## config.mk

```make
export PLATFORM = ihp-sg13g2
export DESIGN_NAME = quad_step_decoder
export DESIGN_NICKNAME = d
export VERILOG_FILES = /design/src/rtl/quad_step_decoder.sv
export SDC_FILE = /design/constraint.sdc
export NUM_CORES = 1
export LEC_CHECK = 0
export BUFFER_PORTS_ARGS = -buffer_cell sg13g2_buf_2
export CAP_MARGIN = 5
export CORE_AREA = 18 18 82 85
export CTS_CLUSTER_SIZE = 7
export DETAILED_ROUTE_END_ITERATION = 8
export DIE_AREA = 0 0 100 103
export PLACE_DENSITY = 0.68
export SYNTH_ARGS = -nofsm -noshare
export SYNTH_HDL_FRONTEND = slang
export SYNTH_SLANG_ARGS = --single-unit
```

## constraint.sdc

```tcl
create_clock -name clk -period 1.3 [get_ports clk]
set_input_delay 0 -clock clk [delete_from_list [all_inputs] [get_ports clk]]
set_output_delay 0 -clock clk [all_outputs]
set_load 0.03 [all_outputs]
```

## src/rtl/quad_step_decoder.sv

```systemverilog
// quad_step_decoder
// Turns raw quadrature encoder channels A/B into en/dir controls for the
// downstream 4-bit up/down counter. Each channel is synchronised with two
// flops, then glitch-filtered. A small FSM then tracks the Gray-code phase.
//
// Parameters:
//   FILTER_LEN  cycles a synced value must differ from the filtered value
//               before it is accepted (0 = no hold-off), range 0..15
//   CNT_W       width of the per-channel filter counters
//
// Ports:
//   clk         system clock, rising edge
//   arst_n      asynchronous reset, active-low
//   a_in, b_in  encoder channels, asynchronous to clk
//   enable      1 = legal steps pulse en_out; 0 = phase/dir tracked silently
//   err_clr     clears err_sticky (a same-cycle error takes priority)
//   en_out      one-cycle step pulse
//   dir_out     direction of the last legal step (1 = forward/up)
//   err         one-cycle pulse on an illegal (two-bit) phase jump
//   err_sticky  latched error flag
//   err_cnt     saturating error count (only when QDEC_ERR_COUNT_EN is defined)
//   dbg_state   {fsm_in_track, phase[1:0]} for observation
//
// Optional feature: define QDEC_ERR_COUNT_EN to add the err_cnt output.
module quad_step_decoder #(
   parameter int FILTER_LEN = 2,
   parameter int CNT_W      = 4
) (
   input  logic       clk,
   input  logic       arst_n,
   input  logic       a_in,
   input  logic       b_in,
   input  logic       enable,
   input  logic       err_clr,
   output logic       en_out,
   output logic       dir_out,
   output logic       err,
   output logic       err_sticky,
`ifdef QDEC_ERR_COUNT_EN
   output logic [7:0] err_cnt,
`endif
   output logic [2:0] dbg_state
);

   typedef enum logic {
      INIT  = 1'b0,
      TRACK = 1'b1
   } state_t;

   localparam logic [CNT_W-1:0] FLEN = CNT_W'(FILTER_LEN);
   // INIT releases one cycle after the first settled filtered value exists:
   // two sync flops, FILTER_LEN hold-off cycles and the filter output flop.
   localparam logic [4:0] INIT_LAST = 5'(3 + FILTER_LEN);

   // Bit 1 carries channel A, bit 0 channel B.
   logic [1:0]       sync1;
   logic [1:0]       sync2;
   logic [1:0]       filt;
   logic [CNT_W-1:0] fcnt [2];

   state_t     state, state_next;
   logic [1:0] phase, phase_next;
   logic [4:0] init_cnt, init_cnt_next;
   logic       en_next, dir_next, err_next, sticky_next;
   logic [1:0] delta;
   logic [1:0] fwd_target;

   // Synchroniser and filter. The filtered value is always a flop, so with
   // FILTER_LEN=0 it simply follows the synced value one cycle later.
   always_ff @(posedge clk or negedge arst_n) begin
      if (!arst_n) begin
         sync1   <= '0;
         sync2   <= '0;
         filt    <= '0;
         fcnt[0] <= '0;
         fcnt[1] <= '0;
      end else begin
         sync1 <= {a_in, b_in};
         sync2 <= sync1;
         for (int i = 0; i < 2; i++) begin
            if (sync2[i] != filt[i]) begin
               if (fcnt[i] == FLEN) begin
                  filt[i] <= sync2[i];
                  fcnt[i] <= '0;
               end else begin
                  fcnt[i] <= fcnt[i] + CNT_W'(1);
               end
            end else begin
               fcnt[i] <= '0;
            end
         end
      end
   end

   // Next state and outputs.
   always_comb begin
      state_next    = state;
      phase_next    = phase;
      init_cnt_next = init_cnt;
      en_next       = 1'b0;
      dir_next      = dir_out;
      err_next      = 1'b0;
      sticky_next   = err_sticky;
      delta         = filt ^ phase;
      // Forward successor in 00->01->11->10->00.
      fwd_target    = {phase[0], ~phase[1]};

      case (state)
         INIT: begin
            if (init_cnt == INIT_LAST) begin
               state_next    = TRACK;
               phase_next    = filt;
               init_cnt_next = '0;
            end else begin
               init_cnt_next = init_cnt + 5'd1;
            end
         end
         TRACK: begin
            // Phase always follows the input so an illegal jump resyncs.
            phase_next = filt;
            if (delta == 2'b11) begin
               err_next = 1'b1;
            end else if (delta != 2'b00) begin
               en_next  = enable;
               dir_next = (filt == fwd_target);
            end
         end
         default: state_next = INIT;
      endcase

      if (err_next) begin
         sticky_next = 1'b1;
      end else if (err_clr) begin
         sticky_next = 1'b0;
      end
   end

   always_ff @(posedge clk or negedge arst_n) begin
      if (!arst_n) begin
         state      <= INIT;
         phase      <= '0;
         init_cnt   <= '0;
         en_out     <= 1'b0;
         dir_out    <= 1'b0;
         err        <= 1'b0;
         err_sticky <= 1'b0;
      end else begin
         state      <= state_next;
         phase      <= phase_next;
         init_cnt   <= init_cnt_next;
         en_out     <= en_next;
         dir_out    <= dir_next;
         err        <= err_next;
         err_sticky <= sticky_next;
      end
   end

`ifdef QDEC_ERR_COUNT_EN
   always_ff @(posedge clk or negedge arst_n) begin
      if (!arst_n) begin
         err_cnt <= '0;
      end else if (err_next && err_clr) begin
         err_cnt <= 8'd1;
      end else if (err_clr) begin
         err_cnt <= '0;
      end else if (err_next && (err_cnt != 8'hFF)) begin
         err_cnt <= err_cnt + 8'd1;
      end
   end
`endif

   assign dbg_state = {state == TRACK, phase};

endmodule
```

==> impl_metrics.csv, run 1 <==
group,metric,value,unit
global_route,grt_pass1_wl,4180,um
timing,clock_skew,2.18,ps
synthesis,ys_seq_elements,26,
detailed_routing,drt_wl_total,2440,um
clocking,cts_buffers,5,
worst_setup_path,endpoint,"en_out$_DFF_PN0_",
detailed_routing,drtPass1Iterations,4,
clocking,cts_tree,"done",
detailed_routing,detail-route-antenna-nets,0,
die,start_util,48.3,%
synthesis,netlist_top_cells_area,"dfrbpq_1 (65%), xor2_1 (6.6%), mux2_1 (3.7%)",
worst_setup_path,crit_start,"filt[1]$_DFFE_PN0P_",
timing,period_minus_slack,808,ps
worst_setup_path,r2r_slack,490,ps
worst_setup_path,worstReg2RegEnd,"en_out$_DFF_PN0_",
detailed_routing,vias,687,
synthesis,syn_nets,98,
pwr,p_seq_share,66.0,%
synthesis,ys_warn_count,1,
die,ios,13,
die,row_count,17,
placed_design,port_buffers,12,
global_route,grt_util_all_layers,3.77,%
worst_hold_path,hp-class,"flip-flop to flip-flop",
worst_setup_path,crit_path_end_kind,"flip-flop",
pwr,intPower,1.68,mW
run_status,status,"finished, final reports clean",
die,core,0.00407,mm^2
timing,fanout_violations,0,
finish,area_growth,13.3,%
detailed_routing,post_drt_wl_per_cell,20.7,um
clocking,ctsHtreeMaxLevel,2,
placed_design,place_congestion,0.457,
pwr,p_clk_share,10.9,%
job,drv_cap,0,
detailed_routing,drt_iter0_drc,29,
die,taps,0,
timing,tns,0,ps
clocking,postCtsSetupBuffers,0,
synthesis,synth_area_per_cell,21.4,um^2
clocking,cts_sinks,26,
pwr,swShare,23.8,%
synthesis,synth_top_area_cell,"dfrbpq_1",
pwr,p_leak,130,nW
clocking,cts_root_buf,"buf_2",
clocking,path_clk_slew,70,ps
finish,drive_gt1_share,17.8,%
placed_design,dp_hpwl,1780,um
finish,fill_cells,203,
timing,maxSlewHeadroom,91.1,%
timing,fin_crit_sh,62.2,%
die,die_h,103,um
worst_setup_path,criticalPathCategory,"flip-flop to flip-flop",
worst_setup_path,worstPathMaxFanout,5,
pwr,peakVddDrop,0.00649,V
synthesis,synth_area,0.00196,mm^2
timing,rsz0062_at_grt,"no",
global_route,grt_max_degree,9,
synthesis,synth_top_area_share,64.8,%
finish,antenna_cells,0,
clocking,cts_buffer_depth,2,
synthesis,synthCells,92,
global_route,grt_pass1_vias,694,
worst_setup_path,arrival,900,ps
timing,finalHoldViolCount,0,
finish,nets,124,
global_route,grt_remaining_overflow,0,
finish,fin_cells,118,
placed_design,dp.cells,106,
global_route,antenna_found_initial,0,
timing,fin_hold_ws,205,ps
pwr,power_frac_comb,23.1,%
worst_setup_path,required,1390,ps
worst_setup_path,regToRegStartpoint,"filt[1]$_DFFE_PN0P_",
timing,max_clock_freq,1.24,GHz
synthesis,yosysSeqAreaShare,64.8,%
timing,drv_slew,0,
pwr,powerDensity,991,mW/mm^2
die,die_x,100,um
synthesis,ys_types,21,
worst_setup_path,startpoint_type,"flip-flop",
worst_setup_path,ff2ff_path_depth,3,
die,dieArea,0.0103,mm^2
clocking,clock_latency,200,ps
detailed_routing,drc,0,
timing,tightest_slew,222,ps
pwr,switchingPower,0.525,mW
detailed_routing,vias_per_cell,5.82,
timing,setup_viol,0,
## cell usage in the layout, fill, tap and decap left out, types with 2 or more instances in the layout
master,n
dfrbpq_1,26
buf_2,17
xor2_1,9
nor2_1,7
nand2_1,6
xnor2_1,5
a21oi_1,5
inv_1,5
nand2b_1,5
dlygate4sd3_1,5
nand3_1,4
mux2_1,4
o21ai_1,4
buf_1,3
nor2b_1,2
nor3_1,2
and3_1,2
nand4_1,2
## registers in the layout, indices dropped and copies added, names as in the netlist
| register | cells |
|---|---|
| fcnt | 8 |
| init_cnt | 5 |
| filt | 2 |
| phase | 2 |
| sync1 | 2 |
| sync2 | 2 |
| dir_out | 1 |
| en_out | 1 |
| err | 1 |
| err_sticky | 1 |
| state | 1 |
## cell usage after synthesis
cell type,n
dfrbpq_1,26
xor2_1,9
nor2_1,7
nand2_1,6
a21oi_1,5
nand2b_1,5
xnor2_1,5
mux2_1,4
nand3_1,4
o21ai_1,4
inv_1,3
and3_1,2
nand4_1,2
nor2b_1,2
nor3_1,2
and2_1,1
and2_2,1
buf_1,1
inv_2,1
nor2_2,1
nor2b_2,1
## critical path: stages, from the launching register on
cell,delay [ps]
dfrbpq_1,270
xor2_1,170
xor2_1,130
and3_1,130
## through the flow
step	instance area (um^2)	power, mW	util (%)	worst slack (ps)
floorplan	1970	1.83	-	503
global placement	2090	1.96	51.3	527
detailed placement	2090	1.98	51.3	510
CTS	2230	2.22	54.7	484
global route	2230	2.32	54.7	423
finish	2230	2.21	54.7	492
## what timing repair did
action,in CTS,in global routing
hold endpoints to repair,6,0
resized for setup,0,0
hold buffers,5,0
## per-layer routing
layer | GRT usage [%] | vias up | wire (um)
Metal1 | - | 375 | -
Metal2 | 9.03 | 300 | 1290
Metal3 | 6.30 | 12 | 1120
Metal4 | 0 | 0 | 27
Metal5 | 0 | - | 0
## logic make-up (layout without fill, tap and decap cells)
logic type / after synthesis / in the layout / synth area share (%)
compound gates: 9 / 9 / 4.16
xor+xnor: 14 / 14 / 10.3
buf+inv: 5 / 31 / 1.57
flops: 26 / 26 / 64.8
mux: 4 / 4 / 3.69
simple gates: 34 / 34 / 15.4
## power by group through the flow
| stage | Clock, mW | Sequential (mW) | Combinational [mW] |
|---|---|---|---|
| after floorplan | 0 | 1.53 | 0.304 |
| after global placement | 0 | 1.47 | 0.491 |
| after detailed placement | 0 | 1.48 | 0.503 |
| after CTS | 0.251 | 1.46 | 0.515 |
| after global routing | 0.280 | 1.48 | 0.561 |
| final | 0.240 | 1.46 | 0.510 |
## worst min-delay path by stage
stage | startpoint | to | slack (ps) | cells after the start
global route | sync1[1]$_DFF_PN0_ | sync2[1]$_DFF_PN0_ | 210 | 0
CTS | sync1[0]$_DFF_PN0_ | sync2[0]$_DFF_PN0_ | 210 | 0
global placement | b_in | sync1[0]$_DFF_PN0_ | 90 | 1
detailed placement | a_in | sync1[1]$_DFF_PN0_ | 90 | 1
finish | sync1[0]$_DFF_PN0_ | sync2[0]$_DFF_PN0_ | 210 | 0
floorplan | b_in | sync1[0]$_DFF_PN0_ | 30 | 0
## layout make-up
| cell class | count | area (um^2) | share of cell area, % |
|---|---|---|---|
| Sequential cell | 26 | 1270 | 57.2 |
| Multi-Input combinational cell | 61 | 660 | 29.7 |
| Timing Repair Buffer | 20 | 212 | 9.54 |
| Clock buffer | 5 | 45.4 | 2.04 |
| Inverter | 4 | 23.6 | 1.06 |
| Clock inverter | 2 | 10.9 | 0.489 |
No activity file was read; power rests on OpenSTA's default activity.
==> inputs of run 2 (changes only) <==
==> constraint.sdc (replaced) <==
create_clock -name clk -period 0.8 [get_ports clk]
set_input_delay 0 -clock clk [delete_from_list [all_inputs] [get_ports clk]]
set_output_delay 0 -clock clk [all_outputs]
set_load 0.03 [all_outputs]
==> run 2 against run 1 <==
Against the previous run: critical path depth unchanged; clock skew increased by 6.4 ps; sequential power increased by 60%; largest cell class unchanged; combinational power increased by 75%; sequential share of layout area decreased by 1.8 points; critical path type unchanged; final cell count increased by 9.3%; non-clock buffer count increased by 11; fmax increased by 7.7%; setup slack got worse by 440 ps.
==> impl_metrics.csv, run 2 (synthesis gave the netlist of run 1 again) <==
group,metric,value,unit
worst_setup_path,worstPathMaxFanout,4,
detailed_routing,drt_wl_total,2470,um
timing,fanout_violations,0,
worst_hold_path,min_from,"sync1[1]$_DFF_PN0_",
worst_setup_path,arrival,840,ps
run_status,status,"finished, final reports clean",
finish,drive_gt1_share,19.4,%
global_route,grt_pass1_vias,681,
worst_setup_path,ff2ff_path_depth,3,
die,dieArea,0.0103,mm^2
detailed_routing,vias,662,
timing,fin_hold_ws,194,ps
timing,drv_slew,0,
finish,largest_register_ffs,8,
placed_design,dp_hpwl,1780,um
worst_setup_path,crit_slowest_cell,"dfrbpq_1",
placed_design,place_congestion,0.455,
finish,nets,135,
finish,antenna_cells,0,
finish,final_common_cell,"dfrbpq_1",
finish,multi_input_area,660,um^2
clocking,clock_latency,200,ps
die,die_x,100,um
worst_setup_path,crit_chain,"xor2_1, xor2_1, and3_1",
placed_design,dp.cells,113,
global_route,antenna_found_initial,0,
worst_setup_path,crit_path_end_kind,"flip-flop",
clocking,ctsHtreeMaxLevel,2,
pwr,peakVddDrop,0.0109,V
finish,fin_cells,129,
timing,rsz0062_at_grt,"yes",
global_route,grt_pass1_wl,3960,um
die,ios,13,
timing,period_minus_slack,750,ps
global_route,grt_remaining_overflow,0,
worst_setup_path,r2r_slack,50,ps
worst_setup_path,cp_top_family,"XOR/XNOR gates",
detailed_routing,drtPass1Iterations,4,
pwr,design_power_total,3.61,mW
job,drv_cap,0,
worst_setup_path,crit_path_frequent_cell,"xor2_1",
timing,fin_crit_sh,93.8,%
finish,largest-register,"fcnt",
detailed_routing,drt_iter0_drc,27,
finish,layout_common_cells,"dfrbpq_1 (22), buf_2 (17), buf_1 (14), xor2_1 (9), nor2_1 (7)",
timing,setup_viol,0,
timing,max_clock_freq,1.33,GHz
die,die_h,103,um
pwr,p_leak,124,nW
clocking,cts_buffer_depth,2,
clocking,cts_tree,"done",
pwr,powerDensity,1560,mW/mm^2
die,row_count,17,
timing,maxSlewHeadroom,91.3,%
finish,area_growth,17.7,%
detailed_routing,drc,0,
worst_hold_path,hp-class,"flip-flop to flip-flop",
clocking,cts_buffers,5,
timing,clock_skew,8.55,ps
finish,regArea,0.00128,mm^2
die,core,0.00407,mm^2
worst_setup_path,required,890,ps
worst_setup_path,startpoint_type,"flip-flop",
worst_setup_path,cpPeakStageDelay,240,ps
finish,stdcell_area,0.00231,mm^2
worst_hold_path,min_to,"sync2[1]$_DFF_PN0_",
clocking,path_clk_slew,70,ps
worst_setup_path,critical_path_buf_inv_count,0,
global_route,grt_util_all_layers,3.59,%
clocking,cts_sinks,26,
timing,finalHoldViolCount,0,
finish,top_regs,"fcnt (8), init_cnt (5)",
timing,tightest_slew,218,ps
timing,tns,0,ps
worst_hold_path,hold_depth,0,
placed_design,placed_area,0.00214,mm^2
worst_setup_path,worstReg2RegEnd,"en_out$_DFF_PN0_",
die,start_util,48.3,%
global_route,grt_max_degree,9,
placed_design,port_buffers,12,
detailed_routing,detail-route-antenna-nets,0,
worst_setup_path,regToRegStartpoint,"filt[0]$_DFFE_PN0P_",
detailed_routing,vias_per_cell,5.13,
die,taps,0,
clocking,cts_root_buf,"buf_2",
finish,fill_cells,212,
worst_setup_path,criticalPathCategory,"flip-flop to flip-flop",
detailed_routing,post_drt_wl_per_cell,19.1,um
run 2: cell type report:
cell class | instances | share of cell area, %
Clock buffer | 5 | 1.96
Clock inverter | 2 | 0.471
Inverter | 4 | 1.02
Multi-Input combinational cell | 61 | 28.5
Sequential cell | 26 | 55.4
Timing Repair Buffer | 31 | 12.6
run 2: timing repair:
item / CTS / global route
hold endpoints to repair: 4 / 2
setup buffers: 0 / 4
endpoints found under the setup margin: 2 / 3
gates resized for setup: 1 / 3
hold buffers: 4 / 1
pin swaps: 1 / 3
run 2: worst reg2reg max path: cells and delay by family, from the launching register on:
kind | cells | stage delay, ps
AND/OR/NAND/NOR | 1 | 120
XOR/XNOR | 2 | 280
flip-flops | 1 | 240
run 2: how the worst max path moves through the flow:
| stage | startpoint | end | slack [ps] | cells after the start |
|---|---|---|---|---|
| 2_1_floorplan | phase[1]$_DFFE_PN0P_ | en_out$_DFF_PN0_ | 3 | 3 |
| 3_3_place_gp | init_cnt[3]$_DFFE_PN0N_ | phase[0]$_DFFE_PN0P_ | 50 | 4 |
| 3_5_place_dp | init_cnt[3]$_DFFE_PN0N_ | phase[0]$_DFFE_PN0P_ | 20 | 4 |
| 4_1_cts | init_cnt[3]$_DFFE_PN0N_ | phase[0]$_DFFE_PN0P_ | 4 | 4 |
| 5_1_grt | init_cnt[3]$_DFFE_PN0N_ | phase[0]$_DFFE_PN0P_ | -10 | 4 |
| 6_report | filt[0]$_DFFE_PN0P_ | en_out$_DFF_PN0_ | 50 | 3 |
run 2: where the power goes:
part | total [mW] | internal [mW] | switching [mW]
Clock | 0.381 | 0.133 | 0.248
Combinational | 0.891 | 0.452 | 0.439
Sequential | 2.33 | 2.18 | 0.156
run 2: metal layers:
metal   routed length, um  share of wire [%]  up-vias  GRT usage, %
Metal5                  0                  0        -             0
Metal4                  2              0.081        0             0
Metal3               1040                 42        2          5.86
Metal2               1430                 58      262          8.75
Metal1                  -                  -      398             -
run 2: through the flow:
stage	setup WS [ps]	util (%)
after floorplan	3.43	-
after global placement	51.6	52.5
after detailed placement	17.2	52.5
after CTS	3.60	55.6
after global routing	-12.7	56.8
final	49.5	56.8
